==> src/rtl/hazard_track.sv <==
// ============================================================================
//  Module   : hazard_track
//  Brief    : Destination-register tracking through EX/MEM/WB, load-use hazard
//             detection with stall/bubble generation, memory-hold freeze,
//             branch-flush squash (deferred across hold) and a saturating
//             stall-cycle counter.
//  Revision : 1.0 - initial release
// ============================================================================
`default_nettype none

module hazard_track #(
    parameter int REG_W = 3,
    parameter int CNT_W = 8
) (
    input  logic             clk,
    input  logic             rst,
    input  logic [REG_W-1:0] rs1,
    input  logic [REG_W-1:0] rs2,
    input  logic             use_rs1,
    input  logic             use_rs2,
    input  logic [REG_W-1:0] rd,
    input  logic             reg_write,
    input  logic             mem_read,
    input  logic             hold,
    input  logic             flush,
    output logic [REG_W-1:0] rdEX,
    output logic [REG_W-1:0] rdMEM,
    output logic [REG_W-1:0] rdWB,
    output logic             vEX,
    output logic             vMEM,
    output logic             vWB,
    output logic             stall,
    output logic             bubble,
    output logic [CNT_W-1:0] stall_cnt
);

    localparam logic [REG_W-1:0] c_ZERO_REG = '0;
    localparam logic [CNT_W-1:0] c_CNT_MAX  = '1;

    // Slot state
    logic [REG_W-1:0] r_ex_rd;
    logic             r_ex_v;
    logic             r_ex_ld;
    logic [REG_W-1:0] r_mem_rd;
    logic             r_mem_v;
    logic [REG_W-1:0] r_wb_rd;
    logic             r_wb_v;
    logic             r_flush_pend;
    logic [CNT_W-1:0] r_stall_cnt;

    logic             w_rs1_hit;
    logic             w_rs2_hit;
    logic             w_load_use;
    logic             w_flush_eff;
    logic             w_stall;
    logic             w_bubble;
    logic             w_id_writes;

    // Hazard detection: a source of x0 never matches since x0 is not tracked
    always_comb begin
        w_rs1_hit   = use_rs1 && (rs1 != c_ZERO_REG) && (rs1 == r_ex_rd);
        w_rs2_hit   = use_rs2 && (rs2 != c_ZERO_REG) && (rs2 == r_ex_rd);
        w_load_use  = r_ex_v && r_ex_ld && (w_rs1_hit || w_rs2_hit);
        w_flush_eff = flush || r_flush_pend;
        // A squashed consumer needs no stall, so flush masks load-use here
        w_stall     = hold || (w_load_use && !w_flush_eff);
        w_bubble    = !hold && (w_load_use || w_flush_eff);
        w_id_writes = reg_write && (rd != c_ZERO_REG);
    end

    // Slot shift register and deferred flush; hold freezes everything
    always_ff @(posedge clk or posedge rst) begin
        if (rst) begin
            r_ex_rd      <= '0;
            r_ex_v       <= 1'b0;
            r_ex_ld      <= 1'b0;
            r_mem_rd     <= '0;
            r_mem_v      <= 1'b0;
            r_wb_rd      <= '0;
            r_wb_v       <= 1'b0;
            r_flush_pend <= 1'b0;
        end else if (hold) begin
            if (flush) begin
                r_flush_pend <= 1'b1;
            end
        end else begin
            r_wb_rd      <= r_mem_rd;
            r_wb_v       <= r_mem_v;
            r_mem_rd     <= r_ex_rd;
            r_mem_v      <= r_ex_v;
            r_flush_pend <= 1'b0;
            if (w_bubble) begin
                r_ex_rd <= '0;
                r_ex_v  <= 1'b0;
                r_ex_ld <= 1'b0;
            end else begin
                // Non-writing instructions keep a zero rd so slot compares stay clean
                r_ex_rd <= w_id_writes ? rd : c_ZERO_REG;
                r_ex_v  <= w_id_writes;
                r_ex_ld <= mem_read;
            end
        end
    end

    // Saturating count of stalled cycles
    always_ff @(posedge clk or posedge rst) begin
        if (rst) begin
            r_stall_cnt <= '0;
        end else if (w_stall && (r_stall_cnt != c_CNT_MAX)) begin
            r_stall_cnt <= r_stall_cnt + 1'b1;
        end
    end

    // Forwarding-facing views: invalid slots read as x0
    always_comb begin
        rdEX      = r_ex_v  ? r_ex_rd  : c_ZERO_REG;
        rdMEM     = r_mem_v ? r_mem_rd : c_ZERO_REG;
        rdWB      = r_wb_v  ? r_wb_rd  : c_ZERO_REG;
        vEX       = r_ex_v;
        vMEM      = r_mem_v;
        vWB       = r_wb_v;
        stall     = w_stall;
        bubble    = w_bubble;
        stall_cnt = r_stall_cnt;
    end

endmodule

`default_nettype wire

==> config.mk <==
export PLATFORM = ihp-sg13g2
export DESIGN_NAME = hazard_track
export DESIGN_NICKNAME = d
export VERILOG_FILES = /design/src/rtl/hazard_track.sv
export SDC_FILE = /design/constraint.sdc
export NUM_CORES = 1
export LEC_CHECK = 0
export ABC_AREA = 1
export BUFFER_PORTS_ARGS = -buffer_cell sg13g2_buf_2
export CAP_MARGIN = 5
export CORE_UTILIZATION = 48
export CTS_BUF_LIST = sg13g2_buf_4 sg13g2_buf_8
export CTS_CLUSTER_DIAMETER = 40
export DETAILED_ROUTE_END_ITERATION = 8
export PLACE_DENSITY = 0.81
export SYNTH_ARGS = -nofsm -noshare
export SYNTH_HDL_FRONTEND = slang
export SYNTH_SLANG_ARGS = --single-unit
==> constraint.sdc <==
create_clock -name clk -period 1 [get_ports clk]
set_input_delay 0.05 -clock clk [delete_from_list [all_inputs] [get_ports clk]]
set_output_delay 0.05 -clock clk [all_outputs]
set_load 0.02 [all_outputs]
==> ihp-sg13g2_excerpts/config.mk <==
# From ihp-sg13g2/config.mk (excerpt)
# A value set with ?= is a default, which the design's own settings replace.
export DONT_USE_CELLS += \
sg13g2_lgcp_1 \
sg13g2_sighold \
sg13g2_slgcp_1 \
sg13g2_dfrbp_2
export IO_PLACER_V ?= Metal2
export IO_PLACER_H ?= Metal3
export MIN_ROUTING_LAYER    ?= Metal2
export MAX_ROUTING_LAYER    ?= Metal5
==> ihp-sg13g2_excerpts/tech.lef <==
# From ihp-sg13g2/lef/sg13g2_tech.lef (excerpt)
LAYER Metal1
  TYPE ROUTING ;
  DIRECTION HORIZONTAL ;
  PITCH 0.42 ;
  WIDTH 0.16 ;
END Metal1
LAYER Metal2
  TYPE ROUTING ;
  DIRECTION VERTICAL ;
  PITCH 0.48 ;
  WIDTH 0.20 ;
END Metal2
LAYER Metal3
  TYPE ROUTING ;
  DIRECTION HORIZONTAL ;
  PITCH 0.42 ;
  WIDTH 0.20 ;
END Metal3
LAYER Metal4
  TYPE ROUTING ;
  DIRECTION VERTICAL ;
  PITCH 0.48 ;
  WIDTH 0.20 ;
END Metal4
LAYER Metal5
  TYPE ROUTING ;
  DIRECTION HORIZONTAL ;
  PITCH 0.42 ;
  WIDTH 0.20 ;
END Metal5
# From ihp-sg13g2/lef/sg13g2_stdcell.lef (excerpt)
SITE CoreSite
  CLASS CORE ;
  SIZE 0.48 BY 3.78 ;
END CoreSite
==> ihp-sg13g2_excerpts/setRC.tcl <==
# From ihp-sg13g2/setRC.tcl (excerpt)
# kohm/um and pF/um, for estimates until the routed wires are extracted.
set_layer_rc -layer Metal2 -resistance 2.53519E-03 -capacitance 1.69121E-04
set_layer_rc -layer Metal3 -resistance 1.54329E-03 -capacitance 1.82832E-04
set_layer_rc -layer Metal4 -resistance 6.31424E-04 -capacitance 1.66454E-04
set_layer_rc -layer Metal5 -resistance 6.84051E-04 -capacitance 8.57431E-05
set_wire_rc -signal -resistance 2.07259E-03 -capacitance 1.73072E-04
set_wire_rc -clock -resistance 2.48603E-03 -capacitance 1.44812E-04
==> ihp-sg13g2_excerpts/cells.lib <==
/* An excerpt, not the whole library; the values are those that the flow read. It holds, for a
   selection of cell families, the type with the most instances after synthesis of run 1. It also
   covers part of the worst setup path after synthesis of run 1. Delay tables are given for some
   arcs of that path. Everything else is left out. */
/* ihp-sg13g2/lib/sg13g2_stdcell_typ_1p20V_25C.lib */
library (sg13g2_stdcell_typ_1p20V_25C) {
  delay_model : table_lookup;
  capacitive_load_unit (1,pf);
  leakage_power_unit : "1pW";
  time_unit : "1ns";
  voltage_unit : "1V";
  nom_temperature : 25;
  nom_voltage : 1.2;
  operating_conditions (sg13g2_stdcell_typ_1p20V_25C) {
    process : 1;
    temperature : 25;
    voltage : 1.2;
  }
  lu_table_template (TIMING_DELAY_7x7ds1) {
    variable_1 : input_net_transition;
    variable_2 : total_output_net_capacitance;
  }
  cell (sg13g2_dfrbpq_1) {
    area : 48.9888;
    cell_leakage_power : 510.516;
    pin (Q) {
      direction : "output";
      function : "IQ";
    }
    pin (CLK) {
      direction : "input";
      capacitance : 0.00276968;
    }
    pin (D) {
      direction : "input";
      capacitance : 0.00141962;
    }
    pin (RESET_B) {
      direction : "input";
      capacitance : 0.00508666;
    }
    ff (IQ,IQN) {
      clear : "RESET_B'";
      clocked_on : "CLK";
      next_state : "D";
    }
  }
  cell (sg13g2_inv_1) {
    area : 5.4432;
    cell_leakage_power : 63.0032;
    pin (Y) {
      direction : "output";
      function : "!(A)";
    }
    pin (A) {
      direction : "input";
      capacitance : 0.00286745;
    }
  }
  cell (sg13g2_nand2_1) {
    area : 7.2576;
    cell_leakage_power : 81.2456;
    pin (Y) {
      direction : "output";
      function : "!(A*B)";
      timing () {
        related_pin : "A";
        timing_sense : negative_unate;
        timing_type : combinational;
        cell_rise (TIMING_DELAY_7x7ds1) {
          index_1 ("0.0186, 0.0966, 0.174, 0.3294, 0.6408, 1.263, 2.5074");
          index_2 ("0.001, 0.0234, 0.039, 0.0648, 0.108, 0.18, 0.3");
          values ( \
            "0.022718, 0.0868603, 0.130096, 0.20142, 0.320847, 0.520133, 0.85146", \
            "0.0437056, 0.129513, 0.174291, 0.246105, 0.365471, 0.565524, 0.89649", \
            "0.0541793, 0.163308, 0.213434, 0.287968, 0.407899, 0.606988, 0.938816", \
            "0.0673349, 0.215685, 0.278617, 0.36541, 0.493274, 0.695091, 1.0268", \
            "0.0822709, 0.29173, 0.37664, 0.49014, 0.644312, 0.865312, 1.20561", \
            "0.0964593, 0.388683, 0.511224, 0.665425, 0.871485, 1.1448, 1.53076", \
            "0.10454, 0.507495, 0.681373, 0.905076, 1.19194, 1.56387, 2.05647" \
          );
        }
      }
    }
    pin (A) {
      direction : "input";
      capacitance : 0.00288593;
    }
    pin (B) {
      direction : "input";
      capacitance : 0.00297812;
    }
  }
  cell (sg13g2_nor2b_2) {
    area : 12.7008;
    pin (Y) {
      direction : "output";
      function : "!(A+!B_N)";
      timing () {
        related_pin : "A";
        timing_sense : negative_unate;
        timing_type : combinational;
        cell_rise (TIMING_DELAY_7x7ds1) {
          index_1 ("0.0186, 0.0966, 0.174, 0.3294, 0.6408, 1.263, 2.5074");
          index_2 ("0.001, 0.0468, 0.078, 0.1296, 0.216, 0.36, 0.6");
          values ( \
            "0.0307219, 0.166918, 0.257092, 0.405377, 0.653767, 1.06762, 1.75655", \
            "0.0513053, 0.202243, 0.292557, 0.441398, 0.690123, 1.10406, 1.79484", \
            "0.0617032, 0.235822, 0.327424, 0.476224, 0.724669, 1.13937, 1.82792", \
            "0.0761514, 0.293664, 0.394833, 0.548381, 0.797729, 1.21153, 1.90119", \
            "0.0947806, 0.380969, 0.505954, 0.681406, 0.944173, 1.36145, 2.05083", \
            "0.118572, 0.500238, 0.662401, 0.883606, 1.19224, 1.64553, 2.34493", \
            "0.148311, 0.654464, 0.874507, 1.16672, 1.56439, 2.11179, 2.89584" \
          );
        }
      }
    }
    pin (A) {
      direction : "input";
      capacitance : 0.00567165;
    }
    pin (B_N) {
      direction : "input";
      capacitance : 0.00268047;
    }
  }
}
Word-level counts from Yosys, hierarchy flattened
Cells that the tools add are included.
{ "totals": {"register_bits": 22, "word_cells": 42} }
{ "op_classes": {"n_eq_ne": 4, "muxes": 9, "n_addsub": 1, "n_reduce_logical": 19} }
{ "ops": {"columns": ["op", "count"], "rows": [
  ["$mux 3", 5],
  ["$logic_and 1x1->1", 10],
  ["$reduce_bool 3->1", 3],
  ["$add 8x1->8 const B", 1],
  ["$ne 8x8->1 const B", 1],
  ["$eq 3x3->1", 2],
  ["$logic_or 1x1->1", 4],
  ["$mux 1", 4],
  ["$logic_not 1->1", 2],
  ["$ne 2x1->1 const B", 1]
]} }

Depth between registers and ports, before layout
Gate-level depths: netlist of run 1.
{ "logic_depth": {"depth_word": 8, "mapped_depth": 11, "ltp_nobuf": 11} }

Worst setup path before layout of run 1
No wires, ideal clock.
{ "synth_timing": {"path_kind": "register to register", "startpoint": "reg r_stall_cnt[0] (netlist: stall_cnt[0])", "endpoint": "reg r_stall_cnt[0] (netlist: stall_cnt[0])", "slack_ns": -0.060, "n_path_buf": 0, "setup_time_ns": 0.119, "path_stages_with_launch": 11, "arrival_ns": 0.941, "required_ns": 0.881, "path_cell_list": "dfrbpq_1 nand2_2 nor2b_2 nand2_2 nor2b_2 nand2_2 nor2b_2 nand2_2 nand2_2 nand2_1 nand2_1"} }
{ "synth_between": {"elab_chain_len": 2, "word_cells_on_any_way": 3} }
{ "synth_lines": {"columns": ["element", "line_no", "text"], "rows": [
  ["from (decl)", "49", "logic [CNT_W-1:0] r_stall_cnt;"],
  ["from (signal assigned)", "110", "r_stall_cnt <= r_stall_cnt + 1'b1;"],
  ["branches (longest 2 deep; another with $add 8x1->8)", null, null]
]} }
Parallel ways; which one is timed is not known.
A chain may end at the register's enable or synchronous reset.

Worst setup path in the final report of run 1
{ "layout_timing": {"startpoint": "reg r_ex_rd[2]", "endpoint": "reg r_stall_cnt[2] (netlist: stall_cnt[2])"} }
{ "layout_between": {"elab_chain_len": 7, "word_cells_on_any_way": 9} }
{ "layout_lines": {"columns": ["element", "line_no", "text"], "rows": [
  ["from (decl)", "41", "logic [REG_W-1:0] r_ex_rd;"],
  ["from (signal assigned)", "98", "r_ex_rd <= w_id_writes ? rd : c_ZERO_REG;"],
  ["$eq 3x3->1, on equally long branches", "61, 62", null],
  ["$logic_and 1x1->1, on equally long branches", "61, 62", null],
  ["$logic_or 1x1->1 *", "63", "w_load_use = r_ex_v && r_ex_ld && (w_rs1_hit || w_rs2_hit);"],
  ["$logic_and 1x1->1 *", "63", null],
  ["$logic_and 1x1->1 *", "66", "w_stall = hold || (w_load_use && !w_flush_eff);"],
  ["$logic_or 1x1->1 *", "66", null],
  ["$logic_and 1x1->1 *", "109", "end else if (w_stall && (r_stall_cnt != c_CNT_MAX)) begin"]
]} }
Every way passes the cells marked *; elsewhere a longest branch is shown, timed or not.

The excerpt's cells in the synthesized netlist of run 1
{ "synth_cell_usage": {"columns": ["cell_type", "count", "total_area_um2"], "rows": [
  ["nand2_1", 45, 326.6],
  ["dfrbpq_1", 22, 1077.8],
  ["inv_1", 20, 108.9],
  ["nor2b_2", 4, 50.8],
  ["types not in the excerpt (12)", 60, 620.5],
  ["all cells", 151, 2184.5]
]} }

Slew, load and delay along the worst setup path after synthesis of run 1
No wires, ideal clock.
{ "synth_path_start": {"path_kind": "register to register", "launch_clock_arrival_ns": 0.0000} }
{ "synth_arcs": {"columns": ["cell_type", "pins", "edge_in_out", "input_slew_ns", "fanout", "output_load_pF", "arc_delay_ns", "out_arrival_ns"], "rows": [
  ["dfrbpq_1", "CLK->Q", "rise->rise", 0.0000, 5, 0.0375, 0.2516, 0.2516],
  ["nand2_2", "A->Y", "rise->fall", 0.1596, 2, 0.0106, 0.0878, 0.3394],
  ["nor2b_2", "A->Y", "fall->rise", 0.0665, 2, 0.0109, 0.0748, 0.4141],
  ["nand2_2", "A->Y", "rise->fall", 0.0703, 2, 0.0106, 0.0655, 0.4796],
  ["nor2b_2", "A->Y", "fall->rise", 0.0574, 2, 0.0109, 0.0720, 0.5516],
  ["nand2_2", "A->Y", "rise->fall", 0.0688, 2, 0.0106, 0.0650, 0.6167],
  ["nor2b_2", "A->Y", "fall->rise", 0.0574, 2, 0.0085, 0.0646, 0.6813],
  ["nand2_2", "A->Y", "rise->fall", 0.0596, 7, 0.0228, 0.0920, 0.7732],
  ["nand2_2", "B->Y", "fall->rise", 0.0877, 7, 0.0205, 0.0812, 0.8544],
  ["nand2_1", "A->Y", "rise->fall", 0.0742, 1, 0.0028, 0.0552, 0.9096],
  ["nand2_1", "A->Y", "fall->rise", 0.0458, 1, 0.0014, 0.0313, 0.9409]
]} }
{ "synth_path_end": {"arrival_ns": 0.9409, "required_ns": 0.8814, "slack_ns": -0.0595} }

==> metrics.md, run 1 <==
| Metric | Value |
|---|---|
| Power share of the clock group | 16.2% |
| Arrival time worst endpoint | 1.20 ns |
| RSZ-0062 raised after global routing | true |
| Area share of and/or/nand/nor cells after synthesis | 30.6% |
| Slew HR | 92.1% |
| Mapped cell area | 2180 µm² |
| Max_cap viols | 0 |
| Most frequent CP cell | nand2_2 |
| Tap Cells | 0 |
| Proportion of layout cells with a drive suffix above 1 | 37.0% |
| Count of nets after finishing | 235 |
| WP data required | 1.07 ns |
| Part of the power in registers | 60.4% |
| Worst vdd ir | 6.33 mV |
| Vias per cell | 5.14 |
| CP Capture Type | flop |
| Hold_ws | 0.0310 ns |
| Cell family with most CP delay | simple AND/OR/NAND/NOR gates |
| Worst setup path class | reg -> reg |
| Initial Util | 50.6% |
| CP Buf/Inv Count | 2 |
| Main combinational cell family by area after synthesis | simple AND/OR/NAND/NOR gates |
| Pins over their fanout limit | 0 |
| Slowest cell on crit path | dfrbpq_2 |
| Post-synthesis sequential area ratio | 49.3% |
| Clk slew on worst S/H paths | 0.05 ns |
| CTS Root Cell | buf_4 |
| Sw Ratio | 23.3% |
| HPWL Detailed | 3590 µm |
| Routability Congestion | 0.512 |
| Leak pwr | 107 nW |
| Worst-Margin Slew | 0.199 ns |
| Status | finished, violations left |
| Vias | 1126 |
| Yosys warnings | 1 |
| WL Metal4 | 137 µm |
| First-pass GRT wire length | 7120 µm |
| PortBufs | 38 |
| Mapped Nets | 168 |
| Cell Int Power | 0.00184 W |
| Initial antenna violation count | 0 |
| Compound-Gate Fraction of Synth Area | 4.32% |
| Core Area | 4320 µm² |
| Htree depth | 2 |
| Overall Power | 0.00239 W |
| Power per cell area | 825 nW/µm² |
| Largest net degree at the start of global routing | 9 |
| Avg WL per Cell | 20.6 µm |
| Worst-Skew Late Latency | 0.19 ns |
| Ant diodes | 0 |
| # IOs | 39 |
| Routed Antenna Nets | 0 |
| Skew final | 0.00415 ns |
| Post-synthesis mux area share | 2.49% |
| Final Max Tran Viols | 0 |
| Achievable Freq | 888 MHz |
| WL final | 4510 µm |
| Worst-path fanout max | 7 |
| Post-synth cell types | 16 |
| Detailed Route Iter0 Violations | 80 |
| DR DRC count | 0 |
| Fin crit period | 1.13 ns |
| CP startpoint kind | flop |
| Iteration count of the initial detailed-routing pass | 4 |
| Tightest Hold Check Type | in -> reg |
| Final setup viols | 10 |
| Final Hold Vio Count | 0 |
| Fillers | 216 |
| Most used DFF post-synth | dfrbpq_1 |
| Failing checks | negative setup slack |
| Slowest Stage Delay on Critical Path | 0.21 ns |
| Global route total overflow | 0 |
| Syn Area/Cell | 14.5 µm² |
| Die W | 102 µm |
| Row count | 17 |
| Net load switching power | 0.000558 W |
| Vias in the first global route | 1105 |
| Metal3 wire len | 1650 µm |
| Synth-to-Final Area Change | 32.8% |
| Metal2 WL | 2720 µm |
| Die area | 10500 µm² |
| Post-Syn Instances | 151 |
| Clock tree buffer depth | 2 |
| Comb power frac | 23.4% |
| Clock sinks | 22 |
| Period utilization | 113% |
| FF+latch count, synth | 22 |
| Die H | 102 µm |
| PnR worst setup slack | -0.126 ns |
| Critical path cell sequence | inv_2 -> nor2b_1 -> nor2b_1 -> nor2b_2 -> nand2_2 -> nand2_2 -> nand3_1 -> nand2_2 -> buf_2 -> nand2_2 -> nand2_1 -> nand2_1 |
| TritonCTS clock tree | done |
| TritonCTS Buffers | 5 |
| GRT Total Usage | 6.27% |
| Post-synthesis xor/xnor area fraction | 6.64% |
==> through the flow <==
stage	std cells	utilization, %	setup slack, ns	cell area [µm²]	setup TNS, ns
2_1_floorplan	151	-	0.00355	2190	0
3_3_place_gp	204	61.9	0.00244	2670	0
3_5_place_dp	204	61.9	-0.0532	2670	-0.210
4_1_cts	217	66.2	-0.112	2860	-0.982
5_1_grt	219	67.2	-0.245	2900	-2.55
6_report	219	67.2	-0.126	2900	-1.01
==> Yosys cell counts (2+ instances only) <==
master    instances  share of area [%]
nor2b_2           4                2.3
nand2_1          45                 15
nand3_1          12                5.0
inv_2             3                1.0
nand2_2           8                4.0
xor2_1            6                4.0
buf_1             2               0.66
mux2_1            3                2.5
dfrbpq_1         22                 49
nor2_1            8                2.7
a21oi_1           4                1.7
xnor2_1           4                2.7
inv_1            20                5.0
o21ai_1           5                2.1
nor2b_1           4                1.7
==> area by class of cell <==
cell class	count	area, µm²	share of cell area (%)
flip-flops and latches	22	1090	37.5
multi-input cells	104	998	34.4
repair buffers	62	595	20.5
inverters	23	132	4.57
clock buffers	5	72.6	2.50
clock inverters	3	16.3	0.563
==> worst paths after layout <==
| kind | start | to | slack, ns | cells past startpoint |
|---|---|---|---|---|
| setup / recovery | r_ex_rd[2]$_DFFE_PP0N_ | stall_cnt[2]$_DFFE_PP0P_ | -0.13 | 12 |
| hold / removal | mem_read | r_ex_ld$_DFFE_PP0N_ | 0.03 | 3 |
| setup reg to reg | r_ex_rd[2]$_DFFE_PP0N_ | stall_cnt[2]$_DFFE_PP0P_ | -0.13 | 12 |
| hold reg to reg | r_ex_ld$_DFFE_PP0N_ | r_ex_ld$_DFFE_PP0N_ | 0.30 | 2 |
| max in group asynchronous | rst | stall_cnt[3]$_DFFE_PP0P_ | 0.56 | 3 |
| min in group asynchronous | rst | r_mem_rd[0]$_DFFE_PP0N_ | 0.22 | 2 |
==> worst min-delay path, delay by kind of cell <==
kind / cells / cell delay (ns)
simple gates: 1 / 0.04
buf+inv: 1 / 0.06
compound gates: 1 / 0.05
==> sequential cells by signal (all words and copies together), names as in the netlist <==
register,cells
r_ex_rd,3
vEX,1
stall_cnt,8
r_ex_ld,1
vWB,1
r_mem_rd,3
r_flush_pend,1
vMEM,1
r_wb_rd,3
==> repair_timing <==
item,4_1_cts,5_1_grt
setup buffers,5,2
pin swaps,3,2
hold buffers,0,0
setup endpoints to repair,10,15
gates resized for setup,8,9
==> per-layer routing <==
| layer | part of all wire (%) | GRT usage [%] | up-vias |
|---|---|---|---|
| Metal5 | 0 | 0 | - |
| Metal4 | 3.0 | 0 | 0 |
| Metal3 | 37 | 8.05 | 28 |
| Metal2 | 60 | 18.5 | 485 |
| Metal1 | - | - | 613 |
==> placed cells by master, fill, tap and decap left out <==
cell type,n
nand2_2,18
inv_2,4
nor2_1,8
dfrbpq_1,17
xor2_1,6
mux2_1,3
nand3_1,12
o21ai_1,5
a21oi_1,4
nor2b_2,4
nor2b_1,4
buf_2,40
a21o_1,1
buf_8,4
nand2_1,35
xnor2_1,4
inv_1,22
buf_4,6
dfrbpq_2,5
buf_1,17
==> logic make-up (layout without fill, tap and decap cells) <==
logic type	count (synthesis)	in the layout
mux	3	3
xor+xnor	10	10
buf+inv	25	93
compound gates	10	10
simple gates	81	81
flops	22	22
==> power groups by stage <==
| stage | clock, W | combinational, W | sequential, W |
|---|---|---|---|
| after floorplan | 0 | 0.000233 | 0.00152 |
| after global placement | 0 | 0.000494 | 0.00145 |
| after detailed placement | 0 | 0.000516 | 0.00146 |
| after CTS | 0.000402 | 0.000541 | 0.00144 |
| after global routing | 0.000440 | 0.000610 | 0.00145 |
| final | 0.000388 | 0.000559 | 0.00145 |
(Power assumes the default switching activity.)
==> run 2: changes to the inputs <==
- CORE_MARGIN: unset -> 24
==> run 2 against run 1 <==
Effect of this change: largest cell class unchanged; sequential share of layout area shrank 1.2 points; cell count grew 4.6%; count of clock-buffer cells in the layout is the same; clock skew grew 0.0042 ns; the run still ends with negative setup slack unresolved.
==> metrics.md, run 2 (synthesis gave the netlist of run 1 again) <==
| Metric | Value |
|---|---|
| Fillers | 210 (was 216) |
| Most frequent cells in the layout | 38 x buf_2, 35 x nand2_1, 28 x buf_1 (was 40 x buf_2, 35 x nand2_1, 22 x inv_1) |
| PortBufs | 38 (unchanged) |
| Arrival time worst endpoint | 1.14 ns (was 1.20 ns) |
| Period utilization | 119% (was 113%) |
| HPWL Detailed | 3610 µm (was 3590 µm) |
| Worst r2r dst | stall_cnt[1]$_DFFE_PP0P_ (was stall_cnt[2]$_DFFE_PP0P_) |
| Clk slew on worst S/H paths | 0.05 ns (about the same) |
| TritonCTS Buffers | 5 (unchanged) |
| Detailed Route Iter0 Violations | 103 (was 80) |
| Worst setup path class | reg -> out (was reg -> reg) |
| Comb power frac | 23.4% (about the same) |
| Multi-input gate area | 1010 µm² (was 998 µm²) |
| Vias per cell | 4.97 (was 5.14) |
| Vias | 1137 (was 1126) |
| WL final | 4670 µm (was 4510 µm) |
| GRT Total Usage | 4.73% (was 6.27%) |
| Hold Path Cell Cnt | 3 (unchanged) |
| Vias in the first global route | 1094 (was 1105) |
| CTS Root Cell | buf_4 (unchanged) |
| Power share of the clock group | 16.3% (was 16.2%) |
| Overall Power | 0.00239 W (about the same) |
| Clock sinks | 22 (unchanged) |
| Proportion of layout cells with a drive suffix above 1 | 36.2% (was 37.0%) |
| PnR worst setup slack | -0.195 ns (was -0.126 ns) |
| Initial antenna violation count | 0 (unchanged) |
| Register Area | 1090 µm² (unchanged) |
| Sw Ratio | 23.0% (was 23.3%) |
| Initial Util | 50.6% (unchanged) |
| CP startpoint kind | flop (unchanged) |
| Status | finished, violations left (unchanged) |
| R2R Setup Slk | -0.12 ns (was -0.13 ns) |
| Achievable Freq | 837 MHz (was 888 MHz) |
| Cell Int Power | 0.00184 W (about the same) |
| Leak pwr | 104 nW (was 107 nW) |
| Tightest Hold Check Type | in -> reg (unchanged) |
| Post-DP Area | 2690 µm² (was 2670 µm²) |
| Hold_ws | 0.0321 ns (was 0.0310 ns) |
| Htree depth | 2 (unchanged) |
| Net load switching power | 0.000550 W (was 0.000558 W) |
| Iteration count of the initial detailed-routing pass | 4 (unchanged) |
| RSZ-0062 raised after global routing | true (unchanged) |
| First-pass GRT wire length | 6990 µm (was 7120 µm) |
| CP Capture Type | primary output (was flop) |
| Fin crit period | 1.19 ns (was 1.13 ns) |
| Worst-Margin Slew | 0.232 ns (was 0.199 ns) |
| Count of nets after finishing | 245 (was 235) |
| Die area | 13300 µm² (was 10500 µm²) |
| Global route total overflow | 0 (unchanged) |
| Critical path cell sequence | buf_1 -> buf_1 -> buf_1 -> buf_1 -> buf_1 -> buf_1 -> buf_1 -> nand2_1 -> inv_1 -> buf_2 (was inv_2 -> nor2b_1 -> nor2b_1 -> nor2b_2 -> nand2_2 -> nand2_2 -> nand3_1 -> nand2_2 -> buf_2 -> nand2_2 -> nand2_1 -> nand2_1) |
| TritonCTS clock tree | done (unchanged) |
| Skew final | 0.00830 ns (was 0.00415 ns) |
| Final Hold Vio Count | 0 (unchanged) |
| Max_cap viols | 0 (unchanged) |
| Worst Hold Launch | mem_read (unchanged) |
| Final setup viols | 16 (was 10) |
| Core Area | 4320 µm² (unchanged) |
| Slowest Stage Delay on Critical Path | 0.21 ns (about the same) |
| Worst-path fanout max | 4 (was 7) |
| Largest register FFs | 8 (unchanged) |
| Die H | 115 µm (was 102 µm) |
| Avg WL per Cell | 20.4 µm (was 20.6 µm) |
| Routability Congestion | 0.534 (was 0.512) |
| Final Max Tran Viols | 0 (unchanged) |
| Slew HR | 90.7% (was 92.1%) |
| Failing checks | negative setup slack (unchanged) |
| Hold endpoint | r_ex_ld$_DFFE_PP0N_ (unchanged) |
| Largest net degree at the start of global routing | 9 (unchanged) |
| # IOs | 39 (unchanged) |
| Pins over their fanout limit | 0 (unchanged) |
| Leading cell type in the layout, fill and taps excluded | buf_2 (unchanged) |
| Row count | 17 (unchanged) |
| R2R depth | 12 (unchanged) |
| Tap Cells | 0 (unchanged) |
| Routed Antenna Nets | 0 (unchanged) |
| Slowest cell on crit path | dfrbpq_2 (unchanged) |
| Ant diodes | 0 (unchanged) |
| Clock tree buffer depth | 2 (unchanged) |
| Power per cell area | 799 nW/µm² (was 825 nW/µm²) |
| CP Buf/Inv Count | 9 (was 2) |
| Die W | 115 µm (was 102 µm) |
| Crit Reg-Reg Startpoint | r_ex_rd[2]$_DFFE_PP0N_ (unchanged) |
| Fin area | 3000 µm² (was 2900 µm²) |
| Part of the power in registers | 60.3% (was 60.4%) |
| Synth-to-Final Area Change | 37.2% (was 32.8%) |
| Post-CTS Hold Fix Bufs | 0 (unchanged) |
| Worst-Skew Late Latency | 0.19 ns (about the same) |
| Worst vdd ir | 6.17 mV (was 6.33 mV) |
| DR DRC count | 0 (unchanged) |
| Cell family with most CP delay | buffers and inverters (was simple AND/OR/NAND/NOR gates) |
| WP data required | 0.95 ns (was 1.07 ns) |
| Most frequent CP cell | buf_1 (was nand2_2) |
run 2: changes by cell type in the layout (fill, tap and decap cells not counted), moves of 2 or more:
cell,before,now
buf_1,17,28
buf_2,40,38
nor2b_1,4,2
nor2b_2,4,6
run 2: layout make-up:
type / instances / share of cell area [%]
flip-flops and latches: 22 / 36.3
multi-input cells: 104 / 33.7
repair buffers: 72 / 22.7
inverters: 23 / 4.42
clock buffers: 5 / 2.42
clock inverters: 3 / 0.545
run 2: worst min-delay path, cell delays in order:
cell and delay [ns]:
buf_2 0.06, nand2_1 0.04, a21oi_1 0.05
run 2: power groups by stage:
stage	clock, W	sequential, W	combinational, W
floorplan	0	0.00152	0.000233
global route	0.000440	0.00146	0.000612
finish	0.000390	0.00144	0.000560
global placement	0	0.00145	0.000499
CTS	0.000404	0.00144	0.000539
detailed placement	0	0.00146	0.000508
run 2: how the worst max path moves through the flow:
| stage | from | slack (ns) | depth (start not counted) | end |
|---|---|---|---|---|
| CTS | r_ex_rd[0]$_DFFE_PP0N_ | -0.12 | 10 | bubble |
| finish | r_ex_rd[2]$_DFFE_PP0N_ | -0.19 | 10 | rdEX[2] |
| detailed placement | r_ex_rd[0]$_DFFE_PP0N_ | -0.03 | 9 | stall_cnt[6]$_DFFE_PP0P_ |
| floorplan | r_ex_rd[0]$_DFFE_PP0N_ | 0.004 | 9 | stall_cnt[3]$_DFFE_PP0P_ |
| global placement | r_ex_rd[0]$_DFFE_PP0N_ | -0.004 | 10 | r_ex_rd[2]$_DFFE_PP0N_ |
| global route | r_ex_rd[2]$_DFFE_PP0N_ | -0.29 | 10 | rdEX[2] |
run 2: metrics by stage:
step | util (%) | std cells | setup TNS (ns) | setup WS [ns]
after detailed placement | 62.2 | 206 | -0.267 | -0.0335
after CTS | 67.1 | 222 | -1.18 | -0.121
final | 69.4 | 229 | -1.36 | -0.195
after floorplan | - | 151 | 0 | 0.00355
after global placement | 62.2 | 206 | -0.00991 | -0.00430
after global routing | 69.4 | 229 | -2.85 | -0.290
run 2: routing by layer:
| layer | part of all wire, % | routed length, µm | track usage, % | up-vias |
|---|---|---|---|---|
| Metal5 | 0 | 0 | 0 | - |
| Metal4 | 2.7 | 125 | 0 | 0 |
| Metal3 | 37 | 1740 | 6.55 | 22 |
| Metal2 | 60 | 2800 | 13.1 | 480 |
| Metal1 | - | - | - | 635 |
run 2: repair_timing:
item	CTS	global route
gates resized for setup	11	11
pin swaps	5	3
setup buffers	8	8
setup endpoints to repair	15	15
